--- src/rtl/drain_collector.sv ---
// drain_collector: de-skews a 4-lane diagonal wavefront from the systolic array
// and reassembles it into a 4x4 result matrix held stable for the consumer.
module drain_collector #(
  parameter int unsigned WIDTH = 32
) (
  input  logic             clk,
  input  logic             rst_n,
  input  logic             start,
  input  logic             q_valid,
  input  logic [WIDTH-1:0] q1,
  input  logic [WIDTH-1:0] q2,
  input  logic [WIDTH-1:0] q3,
  input  logic [WIDTH-1:0] q4,
  output logic             busy,
  output logic             done,
  output logic             out_valid,
  output logic [WIDTH-1:0] o11,
  output logic [WIDTH-1:0] o12,
  output logic [WIDTH-1:0] o13,
  output logic [WIDTH-1:0] o14,
  output logic [WIDTH-1:0] o21,
  output logic [WIDTH-1:0] o22,
  output logic [WIDTH-1:0] o23,
  output logic [WIDTH-1:0] o24,
  output logic [WIDTH-1:0] o31,
  output logic [WIDTH-1:0] o32,
  output logic [WIDTH-1:0] o33,
  output logic [WIDTH-1:0] o34,
  output logic [WIDTH-1:0] o41,
  output logic [WIDTH-1:0] o42,
  output logic [WIDTH-1:0] o43,
  output logic [WIDTH-1:0] o44
);

  typedef enum logic [0:0] {StIdle, StCollect} state_e;

  state_e           state_q;
  logic [2:0]       beat_q;
  logic             busy_q;
  logic             done_q;
  logic             out_valid_q;
  logic [WIDTH-1:0] mat_q [4][4];

  logic [WIDTH-1:0] lane   [4];
  logic             wr_en  [4];
  logic [1:0]       wr_row [4];
  logic [3:0]       next_beat;

  assign lane[0] = q1;
  assign lane[1] = q2;
  assign lane[2] = q3;
  assign lane[3] = q4;

  // Decode which lanes are live for the upcoming beat and which row each one lands in.
  always_comb begin
    next_beat = {1'b0, beat_q} + 4'd1;
    for (int jj = 0; jj < 4; jj++) begin
      wr_en[jj]  = 1'b0;
      wr_row[jj] = 2'd0;
      // Lane jj+1 is active on beats jj+1 .. jj+4 and fills rows bottom-up.
      if ((4'(jj + 1) <= next_beat) && (next_beat <= 4'(jj + 4))) begin
        wr_en[jj]  = 1'b1;
        wr_row[jj] = 2'(jj + 4 - int'(next_beat));
      end
    end
  end

  // Collection FSM with registered status outputs and the matrix store.
  always_ff @(posedge clk or negedge rst_n) begin
    if (!rst_n) begin
      state_q     <= StIdle;
      beat_q      <= 3'd0;
      busy_q      <= 1'b0;
      done_q      <= 1'b0;
      out_valid_q <= 1'b0;
      for (int r = 0; r < 4; r++) begin
        for (int c = 0; c < 4; c++) begin
          mat_q[r][c] <= '0;
        end
      end
    end else begin
      done_q <= 1'b0;
      unique case (state_q)
        StIdle: begin
          // q_valid is ignored here, including in the start cycle.
          if (start) begin
            state_q     <= StCollect;
            beat_q      <= 3'd0;
            busy_q      <= 1'b1;
            out_valid_q <= 1'b0;
          end
        end
        StCollect: begin
          if (q_valid) begin
            beat_q <= beat_q + 3'd1;
            for (int jj = 0; jj < 4; jj++) begin
              if (wr_en[jj]) begin
                mat_q[wr_row[jj]][jj] <= lane[jj];
              end
            end
            if (beat_q == 3'd6) begin
              state_q     <= StIdle;
              busy_q      <= 1'b0;
              done_q      <= 1'b1;
              out_valid_q <= 1'b1;
            end
          end
        end
        default: state_q <= StIdle;
      endcase
    end
  end

  assign busy      = busy_q;
  assign done      = done_q;
  assign out_valid = out_valid_q;

  assign o11 = mat_q[0][0];
  assign o12 = mat_q[0][1];
  assign o13 = mat_q[0][2];
  assign o14 = mat_q[0][3];
  assign o21 = mat_q[1][0];
  assign o22 = mat_q[1][1];
  assign o23 = mat_q[1][2];
  assign o24 = mat_q[1][3];
  assign o31 = mat_q[2][0];
  assign o32 = mat_q[2][1];
  assign o33 = mat_q[2][2];
  assign o34 = mat_q[2][3];
  assign o41 = mat_q[3][0];
  assign o42 = mat_q[3][1];
  assign o43 = mat_q[3][2];
  assign o44 = mat_q[3][3];

endmodule

--- config.mk ---
export PLATFORM = asap7
export DESIGN_NAME = drain_collector
export DESIGN_NICKNAME = d
export VERILOG_FILES = /design/src/rtl/drain_collector.sv
export SDC_FILE = /design/constraint.sdc
export NUM_CORES = 1
export LEC_CHECK = 0
export ABC_CLOCK_PERIOD_IN_PS = 310
export BUFFER_PORTS_ARGS = -buffer_cell BUFx2_ASAP7_75t_R
export CAP_MARGIN = 20
export CORE_ASPECT_RATIO = 2
export CORE_UTILIZATION = 58
export CORNER = BC
export DETAILED_ROUTE_END_ITERATION = 12
export PLACE_DENSITY = 0.84
export SKIP_LAST_GASP = 1
export SLEW_MARGIN = 40
export SYNTH_ARGS = -nofsm -noshare
export SYNTH_HDL_FRONTEND = slang
export SYNTH_SLANG_ARGS = --single-unit
export TNS_END_PERCENT = 30
--- constraint.sdc ---
# times in ps, capacitances in fF
create_clock -name clk -period 310 [get_ports clk]
set_clock_uncertainty 5 [all_clocks]
set_input_delay 31 -clock clk [delete_from_list [all_inputs] [get_ports clk]]
set_output_delay 31 -clock clk [all_outputs]
set_load 5 [all_outputs]
# ---- Word-level counts from Yosys, hierarchy flattened
# Index checks and enable logic that the tools add are counted.
dict set report op_classes {
  n_lt_le_gt_ge 16
  bitwise_logic 5
  n_div 0
  muxes 48
  n_addsub 6
  eq_ne 4
  n_reduce_logical 11
  n_shift 0
  n_mul 0
}
# operator count
set ops {}
lappend ops {{$mux 512} 10}
lappend ops {{$bwmux 512} 4}
lappend ops {{$demux 128 s2} 4}
lappend ops {{$mux 128} 1}
lappend ops {{$mux 96} 1}
lappend ops {{$mux 64} 1}
lappend ops {{$mux 32} 1}
lappend ops {{$le 4x3->1 const B} 4}
lappend ops {{$mux 1} 16}
lappend ops {{$ge 3x3->1 const B} 4}
lappend ops {{$lt 3x1->1 const B} 4}
lappend ops {{$not 2->3} 4}
lappend ops {{$le 2x4->1 const A} 2}
lappend ops {{$logic_and 1x1->1} 8}
lappend ops {{$mux 2} 4}
lappend ops {{$mux 3} 2}
lappend ops {{$pmux 1 s2} 3}
lappend ops {{$pmux 3 s2} 1}
lappend ops {{$add 3x1->4 const B} 1}
lappend ops {{$le 1x4->1 const A} 1}
lappend ops {{$le 3x4->1 const A} 1}
lappend ops {{$ne 2x2->1 const B} 2}
lappend ops {{$reduce_and 2->1} 2}
lappend ops {{$sub 1x2->2 const A} 2}
lappend ops {{other kinds (6)} 7}
dict set report word_totals {
  word_cells 111
  in_bits 132
  n_memories 0
  ff_bits 519
  output_inout_bits 515
  mem_bits_rw 0
  romBits 0
  latch_bits 0
}

# ---- Longest topological paths before layout
# Gate-level depths: netlist of run 1.
dict set report logic_depth {
  word_depth 23
  depth_mapped 7
  ltp_nobuf 4
}

# ---- Worst setup path after synthesis of run 1
# OpenSTA, ideal clock, no wires.
dict set report synth_timing {
  kind {flip-flop to flip-flop}
  from {reg beat_q[0]}
  to {reg mat_q, in the netlist o24[11]}
  t_required_ps 290.2
  path_stages_with_launch 6
  slack_ps 117.9
  setup_time_ps 14.8
  t_arrival_ps 172.4
  path_buffers 2
  period_less_slack_ps 192.1
  cell_sequence {DFFASRHQNx1 > INVx1 > AND4x1 > BUFx2 > BUFx2 > AO21x1}
}
dict set report synth_via {
  elab_chain_len 20
  word_cells_on_any_way 51
  classes_between {add/sub (5); order compare (10); mux (27); bitwise (4); reduce/logical (5)}
}
# element line_no
set synth_rtl {}
lappend synth_rtl {{start: declaration} 38} ;# logic [2:0] beat_q;
lappend synth_rtl {{start signal: assignment} 95} ;# beat_q <= beat_q + 3'd1;
lappend synth_rtl {{$add 3x1->4 *} 56} ;# next_beat = {1'b0, beat_q} + 4'd1;
lappend synth_rtl {{$le 1x4->1 / $le 4x3->1 (equally long branches)} 61} ;# if ((4'(jj + 1) <= next_beat) && (next_beat <= 4'(jj + 4))) begin
lappend synth_rtl {{$logic_and 1x1->1} 61}
lappend synth_rtl {{$mux 2} 61}
lappend synth_rtl {{$not 2->3 (implied by the code)} 98} ;# mat_q[wr_row[jj]][jj] <= lane[jj];
lappend synth_rtl {{$demux 128 s2} 98}
lappend synth_rtl {{$bwmux 512} 98}
lappend synth_rtl {{$mux 512} 97} ;# if (wr_en[jj]) begin
lappend synth_rtl {{[... 4 more ...]} n/a}
lappend synth_rtl {{$mux 512} 94} ;# if (q_valid) begin
lappend synth_rtl {{$mux 512} 83} ;# unique case (state_q)
lappend synth_rtl {{$bwmux 512} 98}
lappend synth_rtl {{$mux 512} 97}
lappend synth_rtl {{$mux 512} 94}
lappend synth_rtl {{$mux 512} 83}
lappend synth_rtl {{$bwmux 512} 98}
lappend synth_rtl {{$mux 512 *} 97}
lappend synth_rtl {{end signal: indexed assignment} 98}
lappend synth_rtl {{end: declaration} 42} ;# logic [WIDTH-1:0] mat_q [4][4];
# Mark *: on every way between the ends. The rest lies on a longest branch, timed or not. The select of a mux whose other input is x is not followed.
# A chain may end at the register's enable or synchronous reset.

# ---- Final worst setup path of run 1
dict set report layout_timing {
  from {reg state_q}
  to {reg mat_q, in the netlist o34[7]}
}
dict set report layout_via {
  elab_chain_len 1
}
# element line_no
set layout_rtl {}
lappend layout_rtl {{start: declaration} 37} ;# state_e state_q;
lappend layout_rtl {{start signal: assignment} 71} ;# state_q <= StIdle;
lappend layout_rtl {{start signal: assignment} 87} ;# state_q <= StCollect;
lappend layout_rtl {{start signal: assignment} 102} ;# state_q <= StIdle;
lappend layout_rtl {{$reduce_and 2->1 (no source line)} n/a}
# Every way passes these cells.

==> impl_results.md, run 1 <==
* Initial Util at 0.5838
* Final Util at 0.8047
* Core area at roughly 550 sq um
* Clock slew at reported path FFs at 25 ps
* CP max-delay cell: DFFASRHQNx1
* Tightest Hold Check Type: in -> reg
* Outcome: finished clean
* Min Tclk post-route at around 270 ps
* Drt first pass iters at 4
* Cells along the critical path: NOR2x1 -> AND4x2 -> BUFx6f -> NOR2x1 -> AO21x1 -> BUFx2
* Yosys warning total at 1
* GRT overflow at 0
* Top cell by count, worst path: NOR2x1
* Io pins at about 650
* DR iter-0 viols at 854
* Avg WL per Cell at 2.370 um
* Critical path endpoint category: flip-flop
* Port Buf Inserts at 646
* CTS root buffer: BUFx8
* Final setup TNS at 0 ps
* Crit path max fanout at 62
* Routed M4 length at 1954 um
* Horiz. Die Dim at 18.67 um
* H-Tree Depth at 1
* M2 Wirelength at 2542 um
* Register bit total from synthesis at around 520
* Gate Count Post-Synth at 2,203
* Final setup violation count at 0
* MaxCap Viol Count at 0
* M3 WL at 4998 um
* Rel. slew slack at 0.4509
* CP required at 371 ps
* Row Count at 123
* Post-route DRC violation count at 0
* Final RePlAce weighted congestion at 0.6151
* Max VDD drop at 0.02698 V
* Kind of critical path: reg -> reg
* Antenna-violating nets left at 0
* CP Launch Point: state_q
* Max stage delay on crit path at between 60 and 70 ps
* Final nets at roughly 4,000
* Max Slew Vio Count at 0
* Most common cell after layout, fill and taps aside: BUFx2
* First-pass GRT wire length at 14,650 um
* Hold WS at around 0.70 ps
* Post-Route WL at 9798 um
* Reg-to-reg startpoint: state_q
* Final instance area at 444.5 sq um
* Post-DP HPWL at between 6000 and 7000 um
* Worst Tran Pin Value at 175.7 ps
* TritonCTS clock tree: done
* Total CTS buffers at 22
* CP arrival at 336 ps
* Vias in the first global route at 25,362
* Highest-count cells in the layout ignoring fill and taps: BUFx2, INVx1, DFFASRHQNx1, TIEHIx1, AO21x1
* R2R setup slack at between 30 and 40 ps
* Total GRT Usage at 0.1734
* Pleak at around 200 nW
* RSZ-0062 raised after global routing: false
* Worst-Skew Late Latency at around 74 ps
* Area grow syn2layout at 37.86%
* Die area at 659.9 sq um
* Via density at 6.658
* Filler cells at 1,844
* Mapped cell area at 322.4 sq um
* R2R cell count at 6
* Cell variety after synth at 26
* Ant diodes at 0
* Setup WS pre-CTS at 66.97 ps
* Startpoint types: flip-flop
* Clock Path Buffers at 3
* Largest net degree at the start of global routing at 129
* Reg-to-reg endpoint: o34[7]
* Fmax at 3.636 GHz
* Die H at approximately 35 um
* Share of cells above drive strength 1 at 0.3935
* Worst Setup Slack, final at 35.00 ps
* Period Utilization, post-route at 0.8871
* Overall power at 14.64 mW
* Hold Fails Final Rpt at 0
* Layout Cells excl Fill at roughly 4,100
* Worst Setup EP: o34[7]
* # clock sinks at 519
* Area after DPL at 395.1 sq um
* Vias post-DR at 27,524
* Placed cell count at 3,550
* Sequential area share after synthesis at 0.6102
* Syn Area/Cell at ~0.15 sq um
* Power Density at 32,940 nW/um^2
repair_timing:
action	CTS	global route
endpoints found under the setup margin	0	0
endpoints found under the hold margin	612	5
hold buffers	539	5
setup buffers	0	0
Yosys cell counts (all sizes together):
cell,n,area (sq um)
OAI21,1,0.1166
BUF,115,10.53
AO21,513,45.02
INV,522,22.86
NAND2,1,0.08748
OA21,2,0.2041
TIEHI,1,0.04374
AO221,1,0.1458
OR2,2,0.1750
OR3,1,0.08748
AO32,1,0.1166
XNOR2,1,0.1604
AND2,223,19.51
AND5,3,0.5249
NOR2,290,25.37
OR5,2,0.2333
AND4,3,0.3062
DFFASRHQN,519,196.7
AND3,1,0.08748
AOI21,1,0.1166
worst min-delay path by stage:
stage               startpoint   endpoint  slack, ps  cells after the start
finish                  q4[17]    o34[17]        0.7                      5
global route             q3[1]     o13[1]        0.2                      5
CTS                     q4[18]    o14[18]       0.06                      5
detailed placement        busy       busy         34                      1
global placement          busy       busy         33                      1
floorplan                rst_n  beat_q[0]          9                      0
critical path, delay by kind of cell (launching register included):
kind / cells / cell delay (ps)
AO/OA/AOI/OAI: 1 / 20
flip-flops: 1 / 66
buffers and inverters: 2 / 39
AND/OR/NAND/NOR: 3 / 82
where the power goes:
part / internal, mW / leakage, nW / switching [mW]
registers: 4.26 / 59.5 / 0.799
logic: 3.34 / 132 / 4.60
clock network: 0.811 / 8.97 / 0.834
total: 8.41 / 201 / 6.23
cell families after synthesis:
logic type,synth area share
xor+xnor,0.0004974
flops,0.6102
compound gates,0.1418
simple gates,0.1438
buf+inv,0.1035
other cells,0.0001357
area by class of cell:
class / count / area, sq um / share of cell area
tie: 519 / 22.70 / 0.05107
timing repair buffer: 1243 / 93.05 / 0.2093
sequential: 519 / 196.7 / 0.4426
clock buffer: 35 / 8.952 / 0.02014
inverter: 522 / 22.88 / 0.05146
clock inverter: 4 / 0.3208 / 0.0007216
multi-input combinational: 1046 / 92.69 / 0.2085
tap: 246 / 7.173 / 0.01614
metal layers:
layer  share of wire  global-route usage  vias up
M7           0.00031                   0        -
M3              0.51              0.3730     3493
M2              0.26              0.3736    14321
M6           0.00041                   0        2
M4              0.20             0.07275      347
M1                 -                   -     9351
M5             0.030             0.03356       10
(Power assumes the default switching activity.)
==> inputs of run 2 (changes only) <==
--- a/config.mk
+++ b/config.mk
@@ -13,6 +13,7 @@
 export CORNER = BC
 export DETAILED_ROUTE_END_ITERATION = 12
 export PLACE_DENSITY = 0.84
+export REMOVE_ABC_BUFFERS = 1
 export SKIP_LAST_GASP = 1
 export SLEW_MARGIN = 40
 export SYNTH_ARGS = -nofsm -noshare
==> impl_results.md, run 2 (synthesis gave the netlist of run 1 again) <==
* Most common cell after layout, fill and taps aside: BUFx2
* Worst Setup Slack, final at 23.83 ps
* Die H at 35.34 um
* Startpoint types: flip-flop
* Post-route DRC violation count at 0
* Row Count at about 120
* Vias post-DR at 27,262
* R2R cell count at 6
* Rel. slew slack at 0.3947
* Ant diodes at 0
* Reg-to-reg endpoint: o33[21]
* Post-CTS setup buffer count at 0
* End of the worst hold path: o14[1]
* Max Slew Vio Count at 0
* Routed M4 length at 1811 um
* Crit path max fanout at 80
* Post-Route WL at 9493 um
* H-Tree Depth at 1
* M2 Wirelength at between 2000 and 3000 um
* Clock slew at reported path FFs at ~21 ps
* Core area at 552.3 sq um
* Antenna-violating nets left at 0
* Gr busiest metal: M2
* Max VDD drop at 0.02937 V
* Critical path endpoint category: flip-flop
* Worst-Skew Late Latency at 74 ps
* Reg-to-reg startpoint: beat_q[2]
* MaxCap Viol Count at 0
* Final setup TNS at 0 ps
* Hold path start: q4[1]
* First-pass GRT wire length at 14,300 um
* Final RePlAce weighted congestion at just under 0.6
* Share of cells above drive strength 1 at 0.3915
* Min Tclk post-route at 286.2 ps
* Total CTS buffers at 22
* R2R setup slack at 24 ps
* Period Utilization, post-route at 0.9231
* Pleak at 199.7 nW
* Final nets at roughly 4,000
* M2 Usage GRT at 0.3612
* Final setup violation count at 0
* CP arrival at 348 ps
* Drt first pass iters at 4
* Outcome: finished clean
* CP Launch Point: beat_q[2]
* Cts hold-fix bufs at 534
* Largest net degree at the start of global routing at 81
* RSZ-0062 raised after global routing: false
* FF+latch area at 196.7 sq um
* # clock sinks at around 520
* Port Buf Inserts at 646
* Post_cts resized at 0
* Worst Tran Pin Value at about 190 ps
* Avg WL per Cell at 2.304 um
* M3 WL at between 4000 and 5000 um
* Via density at approximately 6.6
* Tightest Hold Check Type: in -> reg
* Multi-input gate area at 92.69 sq um
* Highest-count cells in the layout ignoring fill and taps: BUFx2, INVx1, DFFASRHQNx1, TIEHIx1, AO21x1
* CP required at 372 ps
* DR iter-0 viols at about 790
* Clock Path Buffers at 3
* M3 Usage GRT at 0.3574
* Horiz. Die Dim at 18.67 um
* Power Density at 32,750 nW/um^2
* Setup WS pre-CTS at 62.54 ps
* CTS root buffer: BUFx8
* Die area at approximately 660 sq um
* Io pins at 647
* GRT overflow at 0
* Fmax at between 3 and 4 GHz
* Post-DP HPWL at 5954 um
* Vias in the first global route at 25,430
* Hold WS at roughly 1.6 ps
* Area grow syn2layout at 37.67%
* Kind of critical path: reg -> reg
* Total GRT Usage at 0.1680
* Hold path depth at 5
* Filler cells at 1,945
* TritonCTS clock tree: done
* M4 Use GR at 0.07018
* Hold Fails Final Rpt at 0
* Initial Util at 0.5838
-- run 2: report_power, final --
group,switching [mW],total [mW],internal (mW)
sequential,0.796,5.05,4.26
combinational,4.56,7.89,3.33
clock,0.866,1.60,0.730
total,6.22,14.5,8.32
-- run 2: how the worst max path moves through the flow --
stage | to | slack (ps) | cells past startpoint
floorplan | o12[0] | -314 | 4
global placement | o32[1] | 68 | 5
detailed placement | o32[14] | 63 | 5
CTS | o32[7] | 53 | 5
global route | o33[26] | 23 | 6
finish | o33[21] | 24 | 6
-- run 2: routing by layer --
layer	vias to the layer above	part of all wire
M7	-	0
M6	0	0.00063
M5	12	0.036
M4	343	0.19
M3	3293	0.51
M2	14290	0.27
M1	9324	-
-- run 2: final cells by class --
type | count | share of cell area
clock buffers | 27 | 0.01734
clock inverters | 13 | 0.003515
inverters | 522 | 0.05154
multi-input cells | 1046 | 0.2088
flip-flops and latches | 519 | 0.4432
well taps | 246 | 0.01616
tie cells | 519 | 0.05114
repair buffers | 1229 | 0.2083
-- run 2: metrics by stage --
step,power [mW],utilization,std cells,instance area [sq um]
2_1_floorplan,10.38,-,2606,334.6
3_3_place_gp,12.16,0.7151,3544,395.0
3_5_place_dp,12.26,0.7151,3544,395.0
4_1_cts,14.32,0.8023,4118,443.2
5_1_grt,14.85,0.8036,4121,443.9
6_report,14.54,0.8036,4121,443.9
-- run 2: worst max-delay path, stage by stage, from the launching register on --
cell	delay (ps)
DFFASRHQNx1	63
INVx1	14
OR5x2	44
BUFx6f	20
AND2x2	41
AO21x1	16
BUFx2	14
==> inputs of run 3 (changes only) <==
--- a/config.mk
+++ b/config.mk
@@ -5,14 +5,15 @@
 export SDC_FILE = /design/constraint.sdc
 export NUM_CORES = 1
 export LEC_CHECK = 0
-export ABC_CLOCK_PERIOD_IN_PS = 310
+export ABC_CLOCK_PERIOD_IN_PS = 300
 export BUFFER_PORTS_ARGS = -buffer_cell BUFx2_ASAP7_75t_R
 export CAP_MARGIN = 20
 export CORE_ASPECT_RATIO = 2
-export CORE_UTILIZATION = 58
+export CORE_UTILIZATION = 54
 export CORNER = BC
+export CTS_CLUSTER_DIAMETER = 20
 export DETAILED_ROUTE_END_ITERATION = 12
-export PLACE_DENSITY = 0.84
+export PLACE_DENSITY = 0.79
 export REMOVE_ABC_BUFFERS = 1
 export SKIP_LAST_GASP = 1
 export SLEW_MARGIN = 40
==> constraint.sdc (replaced) <==
# times in ps, capacitances in fF
create_clock -name clk -period 300 [get_ports clk]
set_clock_uncertainty 5 [all_clocks]
set_input_delay 30 -clock clk [delete_from_list [all_inputs] [get_ports clk]]
set_output_delay 30 -clock clk [all_outputs]
set_load 5 [all_outputs]
==> impl_results.md, run 3 (synthesis gave the netlist of run 1 again) <==
* Outcome: finished, violations left
* Failing checks: slew limit, setup timing
* Setup WS pre-CTS at between 50 and 60 ps
* Final nets at around 4,000
* Vias in the first global route at approximately 25,000
* Max Slew Vio Count at 63
* Via density at 6.423
* Multi-input gate area at 92.69 sq um
* Port Buf Inserts at 646
* Final instance area at 448.8 sq um
* Final Util at 0.7598
* Max VDD drop at 0.01009 V
* Worst Tran Pin Value at around 490 ps
* Power Density at 33,600 nW/um^2
* Fmax at 2.427 GHz
* Clock Path Buffers at 3
* Critical path endpoint category: flip-flop
* Total CTS buffers at 23
* Cells along the critical path: INVx1 -> OR5x2 -> BUFx24 -> AND2x2 -> AO21x1 -> BUFx2
* First-pass GRT wire length at 14,010 um
* R2R setup slack at -112 ps
* Horiz. Die Dim at about 19 um
* Ant diodes at 0
* Startpoint types: flip-flop
* RSZ-0062 raised after global routing: false
* Highest-count cells in the layout ignoring fill and taps: BUFx2, INVx1, DFFASRHQNx1, TIEHIx1, AO21x1
* CP required at 362 ps
* Worst-Skew Late Latency at 72 ps
* TritonCTS clock tree: done
* Area after DPL at 396.2 sq um
* Core area at roughly 600 sq um
* Period Utilization, post-route at 1.373
* H-Tree Depth at 1
* # clock sinks at 519
* Worst Setup Slack, final at -112.0 ps
* Avg WL per Cell at roughly 2.2 um
* Pleak at 203.6 nW
* Final setup TNS at -5434 ps
* Largest net degree at the start of global routing at 129
* Most common cell after layout, fill and taps aside: BUFx2
* Placed cell count at 3,558
* CP arrival at around 470 ps
* Die H at 36.56 um
* FF+latch area at 196.7 sq um
* Antenna-violating nets left at 0
* Area grow syn2layout at 39.19%
* Crit path max fanout at 128
* GRT overflow at 0
* Post-DP HPWL at approximately 6000 um
* Max stage delay on crit path at between 60 and 70 ps
* Post-Route WL at 9243 um
* Vias post-DR at approximately 27,000
* CTS root buffer: BUFx8
* Hold Fails Final Rpt at 0
* Layout Cells excl Fill at 4,183
* Io pins at around 650
* Final RePlAce weighted congestion at 0.5900
* Kind of critical path: reg -> reg
* Post-route DRC violation count at 0
* MaxCap Viol Count at 0
* CP max-delay cell: AND2x2
* Share of cells above drive strength 1 at 0.3998
* Initial Util at 0.5459
* Rel. slew slack at -0.5215
* Total GRT Usage at 0.1550
* Min Tclk post-route at 412.0 ps
* Final setup violation count at 71
* Row Count at 127
* Clock slew at reported path FFs at 20 ps
* Tightest Hold Check Type: in -> reg
* Drt first pass iters at 5
* DR iter-0 viols at ~850
* Die area at 704.7 sq um
* Filler cells at 2,284
run 3: layout make-up:
| cell class | instances | share of cell area |
|---|---|---|
| flip-flops and latches | 519 | 0.4384 |
| repair buffers | 1282 | 0.2149 |
| multi-input cells | 1046 | 0.2065 |
| inverters | 522 | 0.05097 |
| tie cells | 519 | 0.05058 |
| clock buffers | 35 | 0.01985 |
| well taps | 254 | 0.01650 |
| clock inverters | 6 | 0.002274 |
run 3: path summary, 6_finish.rpt:
check / startpoint / to / cells after the start
worst max-delay path: beat_q[2] / o22[7] / 6
worst min-delay path: q4[10] / o24[10] / 5
worst max register to register: beat_q[2] / o22[7] / 6
worst min register to register: busy / busy / 1
max in group asynchronous: rst_n / o22[16] / 5
min in group asynchronous: rst_n / o41[29] / 5
run 3: worst max-delay path: cells and delay by family (launching register included):
kind / cells / cell delay, ps
and+or+nand+nor: 2 / 112
DFF: 1 / 62
buffers and inverters: 3 / 56
AOI/OAI and AO/OA: 1 / 17
run 3: through the flow:
step                power [mW]  hold WS, ps
floorplan                10.73        8.097
global placement         12.61        33.11
CTS                      14.92      0.06024
global route             15.42       0.2472
detailed placement       12.70        34.10
finish                   15.08        4.296
run 3: power by group:
part | leakage, nW | internal (mW) | switching (mW)
combinational | 135 | 3.48 | 4.68
sequential | 59.5 | 4.40 | 0.802
clock | 9.17 | 0.843 | 0.877
total | 204 | 8.72 | 6.36
run 3: layer usage:
metal,vias to the layer above,track usage,share of wire,wire [um]
M7,-,0,0.00022,2
M6,2,0,0.00011,1
M5,4,0.03977,0.038,355
M4,355,0.05830,0.18,1705
M3,2987,0.3306,0.50,4650
M2,14087,0.3345,0.27,2527
M1,9432,-,-,-
run 3: what timing repair did:
action	4_1_cts	5_1_grt
hold buffers	577	7
hold endpoints to repair	608	9
setup buffers	0	0
